==> src/rtl/dmem_mmio_router.sv <==
// Routes CPU dmem load/store requests to NUM_SLV address-mapped targets and
// returns load responses in issue order, flagging accesses that hit no target.
module dmem_mmio_router #(
    parameter int NUM_SLV   = 4,
    parameter int ADDR_W    = 32,
    parameter int DATA_W    = 64,
    parameter int LDTAG_W   = 4,
    parameter int MAX_OUTST = 4,
    parameter logic [NUM_SLV*ADDR_W-1:0] SLV_BASE = '0,
    parameter logic [NUM_SLV*ADDR_W-1:0] SLV_MASK = '0
) (
    input  logic                      clk,
    input  logic                      rst,
    // CPU load request
    input  logic                      ld_valid,
    output logic                      ld_ready,
    input  logic [ADDR_W-1:0]         ld_addr,
    input  logic [LDTAG_W-1:0]        ld_tag,
    // CPU load response
    output logic                      ldr_valid,
    input  logic                      ldr_ready,
    output logic [DATA_W-1:0]         ldr_data,
    output logic [LDTAG_W-1:0]        ldr_tag,
    output logic                      ldr_err,
    // CPU store
    input  logic                      st_valid,
    output logic                      st_ready,
    input  logic [ADDR_W-1:0]         st_addr,
    input  logic [DATA_W-1:0]         st_wdata,
    input  logic [DATA_W/8-1:0]       st_wstrb,
    // Target load request
    output logic [NUM_SLV-1:0]        s_ld_valid,
    input  logic [NUM_SLV-1:0]        s_ld_ready,
    output logic [ADDR_W-1:0]         s_ld_addr,
    // Target load response
    input  logic [NUM_SLV-1:0]        s_ldr_valid,
    output logic [NUM_SLV-1:0]        s_ldr_ready,
    input  logic [NUM_SLV*DATA_W-1:0] s_ldr_data,
    // Target store
    output logic [NUM_SLV-1:0]        s_st_valid,
    input  logic [NUM_SLV-1:0]        s_st_ready,
    output logic [ADDR_W-1:0]         s_st_addr,
    output logic [DATA_W-1:0]         s_st_wdata,
    output logic [DATA_W/8-1:0]       s_st_wstrb,
    // Error reporting
    output logic                      err_sticky,
    input  logic                      err_clr,
    output logic [15:0]               err_cnt
);

    localparam int ID_W  = $clog2(NUM_SLV + 1);
    localparam int PTR_W = (MAX_OUTST > 1) ? $clog2(MAX_OUTST) : 1;
    localparam int CNT_W = PTR_W + 1;
    localparam logic [ID_W-1:0] MISS_ID = ID_W'(NUM_SLV);

    // Lowest-index hit wins, so scan from the top and let lower indices overwrite.
    function automatic logic [ID_W-1:0] decode(input logic [ADDR_W-1:0] addr);
        logic [ID_W-1:0] id;
        id = MISS_ID;
        for (int i = NUM_SLV - 1; i >= 0; i--) begin
            if ((addr & SLV_MASK[i*ADDR_W +: ADDR_W]) == SLV_BASE[i*ADDR_W +: ADDR_W]) begin
                id = ID_W'(i);
            end
        end
        return id;
    endfunction

    function automatic logic [15:0] sat_add(input logic [15:0] cnt, input logic [1:0] inc);
        logic [16:0] sum;
        sum = {1'b0, cnt} + 17'(inc);
        return sum[16] ? 16'hFFFF : sum[15:0];
    endfunction

    logic [ID_W-1:0]    fifo_id_q  [MAX_OUTST];
    logic [ID_W-1:0]    fifo_id_d  [MAX_OUTST];
    logic [LDTAG_W-1:0] fifo_tag_q [MAX_OUTST];
    logic [LDTAG_W-1:0] fifo_tag_d [MAX_OUTST];
    logic [PTR_W-1:0]   wr_ptr_q, wr_ptr_d;
    logic [PTR_W-1:0]   rd_ptr_q, rd_ptr_d;
    logic [CNT_W-1:0]   count_q, count_d;
    logic               err_sticky_q, err_sticky_d;
    logic [15:0]        err_cnt_q, err_cnt_d;

    logic [ID_W-1:0]    ld_id, st_id, head_id;
    logic [LDTAG_W-1:0] head_tag;
    logic               ld_miss, st_miss, head_miss;
    logic               fifo_empty, fifo_full;
    logic               ld_tgt_ready, st_tgt_ready;
    logic               head_rsp_valid;
    logic [DATA_W-1:0]  head_rsp_data;
    logic               can_push, push, pop;
    logic               ld_miss_acc, st_miss_acc;
    logic [1:0]         err_inc;

    assign ld_id      = decode(ld_addr);
    assign st_id      = decode(st_addr);
    assign ld_miss    = (ld_id == MISS_ID);
    assign st_miss    = (st_id == MISS_ID);
    assign head_id    = fifo_id_q[rd_ptr_q];
    assign head_tag   = fifo_tag_q[rd_ptr_q];
    assign head_miss  = (head_id == MISS_ID);
    assign fifo_empty = (count_q == '0);
    assign fifo_full  = (count_q == CNT_W'(MAX_OUTST));

    // Load return path: only the head target may complete; when empty, drain strays.
    always_comb begin
        head_rsp_valid = 1'b0;
        head_rsp_data  = '0;
        s_ldr_ready    = '0;
        ldr_valid      = 1'b0;
        ldr_data       = '0;
        ldr_err        = 1'b0;
        for (int i = 0; i < NUM_SLV; i++) begin
            if (head_id == ID_W'(i)) begin
                head_rsp_valid = s_ldr_valid[i];
                head_rsp_data  = s_ldr_data[i*DATA_W +: DATA_W];
            end
        end
        if (fifo_empty) begin
            s_ldr_ready = '1;
        end else if (head_miss) begin
            ldr_valid = !rst;
            ldr_err   = 1'b1;
        end else begin
            ldr_valid = !rst && head_rsp_valid;
            ldr_data  = head_rsp_data;
            for (int i = 0; i < NUM_SLV; i++) begin
                if (head_id == ID_W'(i)) begin
                    s_ldr_ready[i] = ldr_ready;
                end
            end
        end
    end

    assign ldr_tag = head_tag;
    assign pop     = ldr_valid && ldr_ready;

    // Load issue path: a same-cycle pop frees a slot for a push when full.
    always_comb begin
        ld_tgt_ready = ld_miss;
        s_ld_valid   = '0;
        can_push     = !fifo_full || pop;
        for (int i = 0; i < NUM_SLV; i++) begin
            if (ld_id == ID_W'(i)) begin
                ld_tgt_ready  = s_ld_ready[i];
                s_ld_valid[i] = !rst && ld_valid && can_push;
            end
        end
        ld_ready = !rst && can_push && ld_tgt_ready;
    end

    assign s_ld_addr = ld_addr;
    assign push      = ld_valid && ld_ready;

    // Store path is a straight pass-through; misses are swallowed.
    always_comb begin
        st_tgt_ready = st_miss;
        s_st_valid   = '0;
        for (int i = 0; i < NUM_SLV; i++) begin
            if (st_id == ID_W'(i)) begin
                st_tgt_ready  = s_st_ready[i];
                s_st_valid[i] = !rst && st_valid;
            end
        end
        st_ready = !rst && st_tgt_ready;
    end

    assign s_st_addr  = st_addr;
    assign s_st_wdata = st_wdata;
    assign s_st_wstrb = st_wstrb;

    always_comb begin
        fifo_id_d  = fifo_id_q;
        fifo_tag_d = fifo_tag_q;
        wr_ptr_d   = wr_ptr_q;
        rd_ptr_d   = rd_ptr_q;
        if (push) begin
            fifo_id_d[wr_ptr_q]  = ld_id;
            fifo_tag_d[wr_ptr_q] = ld_tag;
            wr_ptr_d             = wr_ptr_q + PTR_W'(1);
        end
        if (pop) begin
            rd_ptr_d = rd_ptr_q + PTR_W'(1);
        end
        count_d = count_q + CNT_W'(push) - CNT_W'(pop);
    end

    // Error accounting: set beats clear on the sticky flag.
    always_comb begin
        ld_miss_acc  = push && ld_miss;
        st_miss_acc  = st_valid && st_ready && st_miss;
        err_inc      = 2'(ld_miss_acc) + 2'(st_miss_acc);
        err_cnt_d    = sat_add(err_cnt_q, err_inc);
        err_sticky_d = err_sticky_q;
        if (err_clr) begin
            err_sticky_d = 1'b0;
        end
        if (err_inc != 2'd0) begin
            err_sticky_d = 1'b1;
        end
    end

    assign err_sticky = err_sticky_q;
    assign err_cnt    = err_cnt_q;

    always_ff @(posedge clk) begin
        if (rst) begin
            wr_ptr_q     <= '0;
            rd_ptr_q     <= '0;
            count_q      <= '0;
            err_sticky_q <= 1'b0;
            err_cnt_q    <= '0;
        end else begin
            wr_ptr_q     <= wr_ptr_d;
            rd_ptr_q     <= rd_ptr_d;
            count_q      <= count_d;
            err_sticky_q <= err_sticky_d;
            err_cnt_q    <= err_cnt_d;
        end
    end

    // Entry storage carries no reset; occupancy is tracked by the pointers.
    always_ff @(posedge clk) begin
        fifo_id_q  <= fifo_id_d;
        fifo_tag_q <= fifo_tag_d;
    end

    a_ld_onehot: assert property (@(posedge clk) disable iff (rst) $onehot0(s_ld_valid));
    a_st_onehot: assert property (@(posedge clk) disable iff (rst) $onehot0(s_st_valid));

endmodule

==> config.mk <==
export PLATFORM = ihp-sg13g2
export DESIGN_NAME = dmem_mmio_router
export DESIGN_NICKNAME = d
export VERILOG_FILES = /design/src/rtl/dmem_mmio_router.sv
export SDC_FILE = /design/constraint.sdc
export NUM_CORES = 1
export LEC_CHECK = 0
export ABC_AREA = 0
export CORE_AREA = 30 30 193 196
export DETAILED_ROUTE_END_ITERATION = 16
export DIE_AREA = 0 0 223 226
export DONT_BUFFER_PORTS = 1
export GPL_ROUTABILITY_DRIVEN = 0
export RECOVER_POWER = 50
export SETUP_SLACK_MARGIN = 0.05
export SYNTH_ARGS = -nofsm -noshare
export SYNTH_HDL_FRONTEND = slang
export SYNTH_SLANG_ARGS = --single-unit
==> constraint.sdc <==
create_clock -name clk -period 3.9 [get_ports clk]
set_input_delay 0.195 -clock clk [delete_from_list [all_inputs] [get_ports clk]]
set_output_delay 0.195 -clock clk [all_outputs]
set_load 0.02 [all_outputs]
-- After elaboration in Yosys (flattened, before gate mapping)
Index checks and enable logic that the tools add are counted.
Widths: inputs -> output; s select.
- bits in registers: 35
- bits in latches: 0
- RAM bits: 0
- ROM bits: 0
- output and inout bits: 237
- logic and storage cells: 73
- memories kept: 0
- $add $sub $neg: 4
- multipliers: 0
- div/mod/pow operators: 0
- $lt $le $gt $ge: 3
- equal/unequal tests: 5
- shift-type cells: 0
- mux-type cells: 31
- bitwise logic cells: 4
- reduce and logical (&&, ||, !) cells: 15
- operators by type and width (operator ; number):
    $mux 64 ; 6
    $mux 4 ; 5
    $bwmux 16 ; 1
    $and 12x12->12 ; 1
    $mux 1 ; 12
    $not 12->12 ; 1
    $logic_and 1x1->1 ; 10
    $mux 3 ; 3
    $bmux 4 s2 ; 1
    $demux 4 s2 ; 1
    $bmux 3 s2 ; 1
    $demux 3 s2 ; 1
    $eq 3x2->1 const B ; 2
    $eq 3x3->1 const B ; 2
    $ge 3x3->1 const B ; 2
    $logic_not 3->1 ; 2
    $not 2->3 ; 2
    $add 2x1->2 const B ; 2
    $add 3x1->3 ; 1
    $eq 3x1->1 const B ; 1
    $lt 3x1->1 const B ; 1
    $sub 3x1->3 ; 1
    $logic_not 1->1 ; 2
    $logic_or 1x1->1 ; 1

-- Longest topological paths before layout
Gate-level depths: netlist (run 1).
- depth after elaboration: 19
- mapped depth: 11
- depth with buffers taken out: 7

-- Worst setup path after synthesis (run 1)
No wires, ideal clock.
- path type: reg-to-reg
- from: reg rd_ptr_q[0]
- to: reg fifo_tag_q[10] (netlist name)
- library setup time: 118 ps
- data arrival time: 1507 ps
- required time: 3782 ps
- path slack: 2275 ps
- stages on the path, launching flop included: 12
- clock period less this slack: 1625 ps
- path through: dfrbpq_1 -> buf_16 -> mux4_1 -> mux2_1 -> nand2_2 -> or2_1 -> buf_4 -> nand4_1 -> buf_4 -> nand4_1 -> buf_4 -> mux2_1
- word-level cells in the longest chain between the ends: 17
- RTL lines (element ; RTL line ; text):
    from (decl) ; 79 ; logic [PTR_W-1:0] rd_ptr_q, rd_ptr_d;
    from (signal assigned) ; 215 ; rd_ptr_q <= rd_ptr_d;
    $not 2->3 (implied by the code) (*) ; 99 ; assign head_id = fifo_id_q[rd_ptr_q];
    $bmux 3 s2 (*) ; 99 ;
    $mux 3 (implied by the code) (*) (2 in series) ; 99 ;
    $logic_not 3->1 ; 114 ; if (head_id == ID_W'(i)) begin
    $mux 1 (4 in series) ; 114 ;
    $logic_and 1x1->1 ; 125 ; ldr_valid = !rst && head_rsp_valid;
    $mux 1 (*) ; 121 ; end else if (head_miss) begin
    $mux 1 (*) ; 119 ; if (fifo_empty) begin
    $logic_and 1x1->1 (*) ; 136 ; assign pop = ldr_valid && ldr_ready;
    $logic_or 1x1->1 (*) ; 142 ; can_push = !fifo_full || pop;
    $logic_and 1x1->1 (*) (2 in series) ; 149 ; ld_ready = !rst && can_push && ld_tgt_ready;
    $logic_and 1x1->1 (*) ; 153 ; assign push = ld_valid && ld_ready;
    to (signal assigned) ; 225 ; fifo_tag_q <= fifo_tag_d;
    to (decl) ; 76 ; logic [LDTAG_W-1:0] fifo_tag_q [MAX_OUTST];
Mark *: on every way between the ends. The rest lies on a longest branch, timed or not. The select of a mux whose other input is x is not followed.
A chain may end at the register's enable or synchronous reset.

-- Final worst setup path (run 1)
- from: reg rd_ptr_q[0]
- to: out ldr_data[14]
- word-level cells in the longest chain between the ends: 11
- RTL lines (element ; RTL line ; text):
    $not 2->3 (implied by the code) (*) ; 99 ;
    $bmux 3 s2 (*) ; 99 ;
    $mux 3 (implied by the code) (*) (2 in series) ; 99 ;
    $logic_not 3->1 ; 114 ;
    $mux 64 (4 in series) ; 114 ;
    $mux 64 (*) ; 121 ;
    $mux 64 (*) ; 119 ;
    to (decl) ; 22 ; output logic [DATA_W-1:0] ldr_data,
Marks and branches as above.

==> results.txt, run 1 <==
The flow ran to the end, and the final reports show no timing, DRC or antenna violations. The fraction of synthesized area in multiplexers came out at 0.100. Hold repair after CTS inserted 0 buffers. The I/O pin total is approximately 650. The root buffer cell is buf_8. Across the run, the number of max-cap violations was 0. 0 antenna diodes ended up in the layout. The hold violation total from the final report was 0. For this block, the routed nets add up to approximately 33,000 um of wire. In the post-synthesis netlist, the biggest area contributors are dfrbpq_1, buf_1, a22oi_1. The maximum vdd drop is between 1 and 1.5 mV. The area share of the largest cell type after synthesis came out at 0.251. The count of pins over their slew limit is 0.

The worst register-to-register path begins at rd_ptr_q[0]. Of all nets on the critical path, the largest fanout is 8. The layout overhead on the synthesized area is -7.68%. The number of distinct standard cells referenced by the synthesized netlist is 33. The number of buffers on the longest clock path is 2. The number of setup buffers added after CTS is 0. The first-pass GRT wire length is 40,300 um. The detailed-router iteration count before antenna repair is 4. The clock-pin transition on the worst setup and hold timing paths is about 30 ps.

The worst setup path is captured at an output port. The floorplan has 43 rows. The max-fanout violation count came out at 0. The tightest min-delay check is of the input pin to flop type.

Grouping stages by cell kind, the critical path spends the most delay in buffers and inverters. The average wire per cell in the routed design came out at 69.5 um. The area share of xor/xnor cells in the synthesized design came out at 0.00639.

At the end of the flow, the number of nets in the layout was 886. The core region is 0.0264 mm^2. The yosys synthesis warning count is 1. The initial utilization of the core area, before any placement, comes to 0.258. The most numerous cell type found on the critical path is buf_1.

The pin count of the biggest net entering global routing came out at 15. The library cell contributing the largest single delay on the critical path is nor3_1. For this run, the register share of the synthesized area comes to 0.251. The filler cell count in the final layout came out at roughly 1,800. The number of global-route vias before repair is approximately 3,600. The largest incremental delay on the critical path came out at ~800 ps. The final critical-path required period came out at ~3000 ps. The mean instance size in the synthesized netlist came out at between 10 and 15 um^2. The number of DRC markers after the initial detailed-route iteration is between 300 and 400. The final period utilization is 0.770.

Power comes to approximately 1.0 mW. The worst slew margin relative to its limit is 0.606. Timing analysis after detailed placement gives a worst setup slack of roughly 1000 ps. For the final routed database, the setup TNS stands at 0 ps. The detailed-route vias per instance is between 8 and 9. The most critical setup path has its startpoint at rd_ptr_q[0]. The synthesized-area fraction occupied by ao, oa, aoi and oai cells came out at 0.312. The leakage power of the design came out at roughly 1300 nW. The clock tree synthesis step divided the H-tree into 3 levels. Hold is met by approximately 83 ps. Setup violations remaining at the end of the flow were counted as 0. Walking the worst path, the cells encountered are buf_1 > mux4_1 > nor3_1 > buf_1 > buf_1 > a22oi_1 > a21oi_1. The worst path meets setup with 898 ps of slack.

The clock insertion delay at the later pin of the skew report came out at ~170 ps. Between clock sinks in the finished design, the worst skew comes to 2.51 ps. The actual transition at the worst max-transition pin is between 900 and 1000 ps. The critical path is of the flop to output port type. The quantity of I/O buffers inserted on ports came out at 0. Together, buffers and inverters on the worst path number 3. The arrival time reported for the critical path endpoint came out at between 2000 and 3000 ps.

Summed over all layers, the global routing overflow is 0. The gate count of the mapped netlist came out at approximately 560. The die boundary height came out at 226 um. The clock drives 35 sinks. The synthesized design contains 35 register bits.

TritonCTS built the clock tree. The finished layout holds roughly 480 standard cells, fillers aside. The startpoint type of the worst setup path is a flop.

The basic-gate share of the synthesized area counting and, or, nand and nor cells is 0.0867. The remaining number of nets flagged by the antenna check after routing is 0. After clock tree synthesis, the repair step resized 0 gates.

The biggest area contributor in the post-synthesis netlist is dfrbpq_1. The number of well taps is 0. The die covers ~0.050 mm^2. The netlist area before placement is roughly 0.007 mm^2. After synthesis, the largest family of logic cells by area is compound AO/OA/AOI/OAI gates. The CTS buffer count is 9. The initial antenna violation count came out at 0. The DRC violations left is 0. The overall routing resource usage came out at 0.0778. Of the cells placed in the final design, the portion with a size suffix greater than 1 is 0.0316. The detailed router placed 3,917 vias in this run. The placed cell count is about 460. Setup repair after global routing left no endpoint under its margin. The power per standard cell area came out at roughly 170 mW/mm^2. The floorplan step set the die width to about 220 um. The required time reported for the critical path endpoint came out at about 3700 ps. The estimated wirelength of the detail-placed design is 30,000 um. The worst hold path begins at rst. Derived from the worst setup path, the maximum achievable clock frequency is approximately 0.33 GHz.
## final cells by class
| class | count | area, um^2 | area share |
|---|---|---|---|
| Clock inverter | 5 | 27.2 | 0.00432 |
| Clock buffer | 9 | 212 | 0.0337 |
| Inverter | 6 | 32.7 | 0.00518 |
| Multi-Input combinational cell | 303 | 3450 | 0.548 |
| Timing Repair Buffer | 59 | 441 | 0.0700 |
| Sequential cell | 35 | 1710 | 0.272 |
| Tie cell | 58 | 421 | 0.0668 |
## worst register-to-register path, stage delays in order, from the launching register on
cell	delay, ps
dfrbpq_1	230
buf_1	310
mux4_1	420
nor3_1	240
o21ai_1	260
nand4_1	230
nand4_1	570
mux2_1	250
## worst paths after layout
kind | slack [ps] | depth (start not counted) | to
worst max-delay path | 900 | 7 | ldr_data[14]
worst min-delay path | 80 | 1 | rd_ptr_q[0]
worst max register to register | 1270 | 7 | fifo_tag_q[8]
worst min register to register | 270 | 1 | fifo_id_q[4]
## metal layers
layer,vias up,routed length (um),share of wire,track usage
Metal2,2011,13700,0.41,0.159
Metal4,6,1370,0.041,0.00318
Metal1,1689,-,-,-
Metal5,-,276,0.0084,0.00259
Metal3,211,17700,0.54,0.147
## cells by family (layout without fill, tap and decap cells)
group	count (synthesis)	in the layout
buffers and inverters	216	79
AO/OA/AOI/OAI	207	207
AND/OR/NAND/NOR	63	63
flip-flops	35	35
multiplexers	30	30
XOR/XNOR	3	3
other	2	58
## per-stage QoR
step / util / area (um^2)
floorplan: - / 7230
global placement: 0.229 / 6060
detailed placement: 0.229 / 6060
CTS: 0.238 / 6300
global route: 0.238 / 6300
finish: 0.238 / 6300
## report_power, final
| part | total, mW | switching [mW] | internal, mW |
|---|---|---|---|
| clock network | 0.271 | 0.0969 | 0.173 |
| registers | 0.548 | 0.0139 | 0.534 |
| logic | 0.226 | 0.164 | 0.0618 |
## cell usage in the layout, fill, tap and decap left out, drive strengths merged, types with 2 or more instances in the layout
cell type / instances
a21o: 4
a21oi: 67
a22oi: 129
and2: 19
and3: 2
and4: 2
buf: 68
dfrbpq: 35
inv: 11
mux2: 23
mux4: 7
nand2: 6
nand2b: 2
nand3: 2
nand4: 5
nor2: 9
nor2b: 5
nor3: 7
o21ai: 6
tiehi: 35
tielo: 23
xnor2: 2
## sequential cells by signal, summed over array words and instances, names as in the netlist
| name | count |
|---|---|
| wr_ptr_q | 2 |
| count_q | 3 |
| rd_ptr_q | 2 |
| fifo_tag_q | 16 |
| fifo_id_q | 12 |
## cell usage after synthesis
cell type / count
dfrbpq_1: 35
buf_16: 1
a221oi_1: 1
and3_1: 2
and2_1: 19
buf_1: 200
and4_1: 2
buf_4: 6
a21oi_1: 67
nand2b_1: 2
inv_1: 6
or4_1: 1
nand3b_1: 1
buf_2: 3
xor2_1: 1
tiehi: 1
nand2_2: 1
nor2_1: 9
mux2_1: 23
xnor2_1: 2
a21o_1: 4
or2_1: 1
a22oi_1: 129
or3_1: 1
nand2_1: 5
mux4_1: 7
nor2b_1: 4
nor3_1: 7
nor2b_2: 1
tielo: 1
nand4_1: 5
nand3_1: 2
o21ai_1: 6
(Power assumes the default switching activity.)
==> run 2: changes to the inputs <==
Clock period 3.9 ns to 2.7 ns, I/O delays scaled along.
==> run 2 against run 1 <==
- die area unchanged
- hold slack got worse by 63 ps
- design area increased by 2.5%
- combinational power grew 50%
- clock-buffer cell count stayed put
- first-iteration DRC count rose by 17%
- final cell count increased by 4.0%
- clock power up 46%
- highest routed layer unchanged
==> results.txt, run 2 (same netlist as run 1, synthesis figures left out) <==
The number of well taps is 0 (unchanged). The final number of setup-violating endpoints came out at 0 (unchanged). The core footprint is 0.0264 mm^2 (unchanged). The sum of internal, switching and leakage power is 1.53 mW (+46%).

The post-layout worst setup margin came out at 486 ps (-412 ps). The initial antenna violation count is 0 (unchanged). The number of cells on the worst hold path came out at 1 (unchanged). The via count of the routed design is 3,950 (+0.84%). The final standard cell area without fillers is 0.00646 mm^2 (+2.5%). The number of DRC markers after the initial detailed-route iteration is 447 (+17%). The placement-stage worst setup slack came out at 517 ps (-510 ps). The detailed-route vias per instance is 8.00 (-3.0%). The standard-cell row count is 43 (unchanged). The overall routing resource usage came out at 0.0797 (+0.00192). The share of layout cells above drive strength 1 came out at 0.0526 (+0.0211). The wire length after detailed routing is 33,700 um (+1.9%). The leakage power of the design came out at 1270 nW (-0.59%). The largest registers in the layout are fifo_tag_q: 16 flops, fifo_id_q: 12 flops, count_q: 3 flops.

The leftover overflow at the end of global routing came to 0 (unchanged). Leaving out fill and tap cells, the most frequent cell in the layout is a22oi_1. The total negative slack for setup checks is 0 ps (unchanged). The clock insertion delay at the later pin of the skew report came out at 170 ps (about the same). The quantity of I/O buffers inserted on ports came out at 0 (unchanged).

The number of clock sinks seen by CTS was 35 (unchanged). The filler cell count in the final layout came out at 1,839 (-0.43%). The initial standard-cell utilization of the core is 0.258 (unchanged).

The worst slew margin relative to its limit was 0.776 (+0.170). The worst register-to-register path begins at rd_ptr_q[0]. The power per standard cell area came out at 237 mW/mm^2 (+43%). Leaving out fill and tap cells, the most frequent cells in the layout are a22oi_1, a21oi_1, buf_1, dfrbpq_1, tiehi. The count of hold buffers inserted by post-cts repair is 0 (unchanged).

The number of H-tree levels came out at 3 (unchanged). Derived from the worst setup path, the maximum achievable clock frequency is between 0.4 and 0.5 GHz. The average wire per cell in the routed design came out at 68.2 um (-2.0%). The max-fanout violation count is 0 (unchanged). The estimated wirelength of the detail-placed design is 30,500 um (+1.6%). The maximum vdd drop came to 7.32 mV (+560%). The root buffer cell is buf_8.

The critical-path maximum fanout came to 8 (unchanged). The run finished with clean final reports. The final critical-path required period is 2210 ps. The hold violation total from the final report came to 0 (unchanged). The detailed-router iteration count before antenna repair is 4 (unchanged). Setup repair after global routing left no endpoint under its margin. The final period utilization came out at 0.820.

The count of cells along the worst register-to-register path is 7 (unchanged). The total setup buffers inserted after CTS was 0 (unchanged). STA classifies the critical path startpoint as a flop. The I/O pin total is 651 (unchanged). The pin count of the biggest net entering global routing is 15 (unchanged). The width of the chip came out at 223 um (unchanged).

The tightest min-delay check is of the input pin to flop type. The arrival time reported for the critical path endpoint is 2080 ps (-730 ps). The CTS buffer count came out at 9 (unchanged). The number of global-route vias before repair is 3,737 (+2.9%). The count of instances resized after the clock tree is built is 0 (unchanged). The setup path with the least slack is of type flop to output port. The number of violations of the max-capacitance limit is 0 (unchanged). The worst hold path terminates at rd_ptr_q[0]. The worst register-to-register path ends at fifo_tag_q[9]. The first-pass GRT wire length came out at 41,000 um (+1.8%).

The utilization after layout is 0.244 (+0.00597). The flop-to-flop setup slack came out at 560 ps (-710 ps). The largest clock skew in the final design came to 3.12 ps (+0.612 ps).

The DRC violations left came to 0 (unchanged). Counting flops per register, the top entry is fifo_tag_q. The remaining number of nets flagged by the antenna check after routing came out at 0 (unchanged).

The actual transition at the worst max-transition pin came out at 561 ps (-427 ps). Relative to the synthesized area, the layout overhead comes to -5.37%. The die boundary height came out at 226 um (unchanged). The TritonCTS clock tree is built.

The count of pins over their slew limit is 0 (unchanged). The total cell area at the placement stage came out at 0.00622 mm^2 (+2.6%). The clock-pin transition on the worst setup and hold timing paths was 30 ps (about the same). The final layout net count is 905 (+2.1%). The number of buffers on the longest clock path came out at 2 (unchanged). The flip-flop count of the largest register, all copies and words added was 16 (unchanged).

The required time reported for the critical path endpoint came out at 2570 ps (-1130 ps). The startpoint of the lowest-slack hold path is rst. STA classifies the critical path endpoint as an output port.

The antenna diode instance count came to 0 (unchanged). The total die area came out at 0.0504 mm^2 (unchanged).
run 2: per-stage QoR:
| step | std cells | hold slack (ps) |
|---|---|---|
| floorplan | 612 | 254 |
| global placement | 480 | 202 |
| detailed placement | 480 | 205 |
| CTS | 494 | 19.7 |
| global route | 494 | 15.0 |
| finish | 494 | 20.1 |
run 2: report_power, final:
| part | switching [mW] | total (mW) | internal [mW] |
|---|---|---|---|
| clock network | 0.146 | 0.397 | 0.250 |
| registers | 0.0200 | 0.792 | 0.772 |
| logic | 0.240 | 0.339 | 0.0990 |
| total | 0.406 | 1.53 | 1.12 |
run 2: layout make-up:
| class | count | area [um^2] | area share |
|---|---|---|---|
| multi-input combinational | 303 | 3450 | 0.534 |
| sequential | 35 | 1710 | 0.266 |
| timing repair buffer | 78 | 599 | 0.0927 |
| tie | 58 | 421 | 0.0652 |
| clock buffer | 9 | 212 | 0.0329 |
| inverter | 6 | 32.7 | 0.00506 |
| clock inverter | 5 | 27.2 | 0.00421 |
run 2: critical path: stages (launching register included):
cell and delay, ps:
dfrbpq_1 330, mux4_1 370, nor2b_2 100, and2_1 260, buf_2 160, buf_1 170
buf_1 200, a22oi_1 100, a21oi_1 220
run 2: worst max path at each step:
stage                      startpoint        endpoint  slack [ps]  depth (start not counted)
after global routing      rd_ptr_q[0]     ldr_data[0]         330                          7
after global placement    rd_ptr_q[0]   fifo_tag_q[9]         550                          7
after detailed placement  rd_ptr_q[0]   fifo_tag_q[9]         520                          7
final                     rd_ptr_q[0]    ldr_data[21]         490                          8
after floorplan           rd_ptr_q[0]  fifo_tag_q[10]        1070                         11
after CTS                 rd_ptr_q[0]     ldr_data[7]         460                          7
run 2: metal layers:
layer | GRT usage | wire length [um] | up-vias
Metal1 | - | - | 1722
Metal2 | 0.167 | 14500 | 2017
Metal3 | 0.147 | 17700 | 203
Metal4 | 0.00464 | 1300 | 8
Metal5 | 0.00147 | 179 | -
==> run 3: changes to the inputs <==
Settings changed: ABC_AREA 0 to 1, CORE_AREA 30 30 193 196 to 30 30 192 195, DIE_AREA 0 0 223 226 to 0 0 222 225.
Clock period 2.7 ns to 1.84 ns, I/O delays scaled along.
==> run 3 against run 2 <==
- largest cell class unchanged
- combinational power rose by 88%
- critical endpoint is now fifo_tag_q[1]
- worst setup slack got worse by 440 ps
- highest routed layer unchanged
- utilization rose by 7.5 points
- first-iteration DRC count fell by 31%
==> results.txt, run 3 <==
The pin count of the biggest net entering global routing is 9 (-6). The arrival time reported for the critical path endpoint was 1840 ps (-240 ps). The flip-flop count of the largest register, all copies and words added is 16 (unchanged). The synthesized flop and latch total came out at 35 (unchanged). The wire length after detailed routing is 35,100 um (+4.4%). The estimated wirelength of the detail-placed design came to 31,600 um (+3.7%). Leaving out fill and tap cells, the most frequent cell in the layout is a21oi_1. The most used flip-flop cell after synthesis is dfrbpq_1. The netlist area before placement came out at 0.00752 mm^2 (+10%).

The standard-cell row count is 43 (unchanged). The number of H-tree levels came out at 3 (unchanged). The worst slew margin relative to its limit came out at 0.840 (+0.0633). The kind of critical path is flop to flop. The post-synthesis cell type with the largest combined area is dfrbpq_1. The remaining number of nets flagged by the antenna check after routing is 0 (unchanged). The overall routing resource usage came out at 0.0850 (+0.00529). The number of global-route vias before repair was 4,713 (+26%). In the final layout, the registers with the most flip-flops are fifo_tag_q: 16 flops, fifo_id_q: 12 flops, count_q: 3 flops. The clock insertion delay at the later pin of the skew report came out at 170 ps (about the same).

The power per standard cell area is 281 mW/mm^2 (+19%). The first-pass GRT wire length is 44,300 um (+7.9%). The average wire per cell in the routed design is 46.4 um (-32%).

The final hold slack is 3.05 ps (-17.1 ps). The gate count of the mapped netlist was 737 (+33%). The count of pins over their slew limit is 0 (unchanged). The utilization after layout was 0.319 (+0.0749). Derived from the worst setup path, the maximum achievable clock frequency is ~0.56 GHz. The detailed-router iteration count before antenna repair came out at 5 (+1). The sum of internal, switching and leakage power was 2.36 mW (+54%).

The total negative slack for setup checks was 0 ps (unchanged). The initial antenna violation count is 0 (unchanged). The width of the chip came out at 222 um (-0.45%). Setup repair after global routing could not meet its margin everywhere. The flow ran to the end, and the final reports show no timing, DRC or antenna violations.

The required time reported for the critical path endpoint is 1890 ps (-680 ps). The leakage power of the design is 1160 nW (-9.0%). The filler cell count in the final layout came out at 1,800 (-2.1%). The final period utilization is 0.973. The final standard cell area without fillers is 0.00839 mm^2 (+30%). The global-route track usage on Metal2 came out at 0.179 (+0.0117). The sum of routed wire segments on Metal2 is 15,500 um (+6.7%). The register area share after synthesis is 0.228 (-0.0234). The max-fanout violation count came to 0 (unchanged).

The final number of setup-violating endpoints came out at 0 (unchanged). The via count of the routed design came out at 4,881 (+24%). The leftover overflow at the end of global routing came out at 0 (unchanged). The Metal3 capacity usage during global routing came out at 0.158 (+0.0109). The number of well taps came out at 0 (unchanged). In the post-synthesis netlist, the biggest area contributors are dfrbpq_1, buf_1, a21oi_1.

The Metal3 wire length is 18,200 um (+2.7%). The filler-free cell count of the finished design came to 758 (+53%). The I/O pin total was 651 (unchanged).

The largest clock skew in the final design came to 3.97 ps (+0.849 ps). The CTS buffer count is 9 (unchanged). The total die area is 0.0500 mm^2 (-0.89%). Compared with the post-synthesis result, the final layout area differs by 11.5%. STA classifies the critical path startpoint as a flop.

The number of buffers on the longest clock path came out at 2 (unchanged). The number of violations of the max-capacitance limit came out at 0 (unchanged). STA classifies the critical path endpoint as a flop.

The actual transition at the worst max-transition pin is 402 ps (-159 ps). The mean instance size in the synthesized netlist is 10.2 um^2 (-17%). The library cells used most frequently in the layout, excluding fill and tap cells, are a21oi_1, inv_1, buf_2, nor2_1, a22oi_1.

The quantity of I/O buffers inserted on ports came out at 0 (unchanged). The detailed-route vias per instance is 6.44 (-19%). In the synthesized netlist, the cells that appear most often are buf_1, a21oi_1, nor2_1, inv_1, a22oi_1.

The die boundary height is 225 um (-0.44%). The most used routing layer in global routing is Metal2. The number of distinct standard cells referenced by the synthesized netlist came out at 26 (-21%). The placement-stage worst setup slack is -10.7 ps (-528 ps). The maximum vdd drop came out at 3.76 mV (-49%). TritonCTS built the clock tree.

The clock-pin transition on the worst setup and hold timing paths is 30 ps (about the same). The area of the multi-input gates came out at 0.00391 mm^2 (+13%). The total cell area at the placement stage is 0.00762 mm^2 (+22%). The most repeated cell in the gate-level netlist after synthesis is buf_1. The hold violation total from the final report came out at 0 (unchanged).

The DRC violations left is 0 (unchanged). The core footprint is 0.0263 mm^2 (-0.59%). The final critical-path required period is roughly 1800 ps. The amount of wire on Metal4 after detailed routing is 1350 um (+4.2%).

The top register by number of flip-flops is fifo_tag_q. CTS placed an instance of buf_8 at the clock tree root. The register area came out at 0.00172 mm^2 (+0.21%). The number of clock sinks seen by CTS was 35 (unchanged). The min-delay analysis places its worst path in the category input pin to flop. The final layout net count is 1,169 (+29%). The post-layout worst setup margin came out at 49.3 ps (-437 ps). The number of DRC markers after the initial detailed-route iteration came out at 308 (-31%). The area share of the largest cell type after synthesis came out at 0.228 (-0.0234). The placed cell count was 720 (+50%). The antenna diode instance count is 0 (unchanged). The initial standard-cell utilization of the core is 0.286 (+0.0280). The share of layout cells above drive strength 1 came out at 0.241 (+0.189).

The critical-path maximum fanout is 6 (-2). The Metal4 track demand over resource in global routing is 0.00309 (-0.00154). The yosys synthesis warning count is 1 (unchanged).
[run 3: worst paths after layout]
kind,depth (start not counted),from,to,slack [ps]
setup / recovery,18,rd_ptr_q[0],fifo_tag_q[1],50
hold reg to reg,1,fifo_id_q[3],fifo_id_q[3],270
hold / removal,1,rst,rd_ptr_q[0],3
setup reg to reg,18,rd_ptr_q[0],fifo_tag_q[1],50
[run 3: report_power, final]
| group | internal (mW) | switching [mW] |
|---|---|---|
| Sequential | 1.11 | 0.0289 |
| Clock | 0.366 | 0.215 |
| Combinational | 0.220 | 0.415 |
| Total | 1.70 | 0.659 |
[run 3: timing repair]
action                     4_1_cts  5_1_grt
pin swaps                        3       23
setup buffers                    4       19
hold buffers                     1        0
resized for setup                3       80
setup endpoints to repair       52       90
hold endpoints to repair         4        0
[run 3: critical path: stages (launching register included)]
cell	delay (ps)
dfrbpq_2	200
buf_8	90
nand2_2	30
nand3_1	90
nand2_2	90
nand2_2	90
nor3_2	100
nor2_2	60
nand2_2	60
nand3_1	90
buf_4	100
nand2_2	40
nand3_1	120
nor2b_2	100
nand2_2	90
nor2_2	110
buf_2	120
nor2_2	30
a21oi_1	60
[run 3: cell families (layout without fill, tap and decap cells)]
kind of cell	Yosys count	in the layout	synth area share
other	2	58	0.00193
flip-flops	35	35	0.228
AND/OR/NAND/NOR	183	183	0.197
AO/OA/AOI/OAI	227	227	0.294
buffers and inverters	288	253	0.275
XOR/XNOR	2	2	0.00386
[run 3: layout make-up]
type	count	share of cell area
clock buffers	9	0.0253
inverters	82	0.0547
tie cells	58	0.0502
multi-input cells	412	0.466
clock inverters	5	0.00324
repair buffers	157	0.195
flip-flops and latches	35	0.205
[run 3: routing by layer]
| layer | vias to the layer above | share of wire |
|---|---|---|
| Metal1 | 2263 | - |
| Metal2 | 2401 | 0.44 |
| Metal3 | 207 | 0.52 |
| Metal4 | 10 | 0.038 |
| Metal5 | - | 0.0045 |
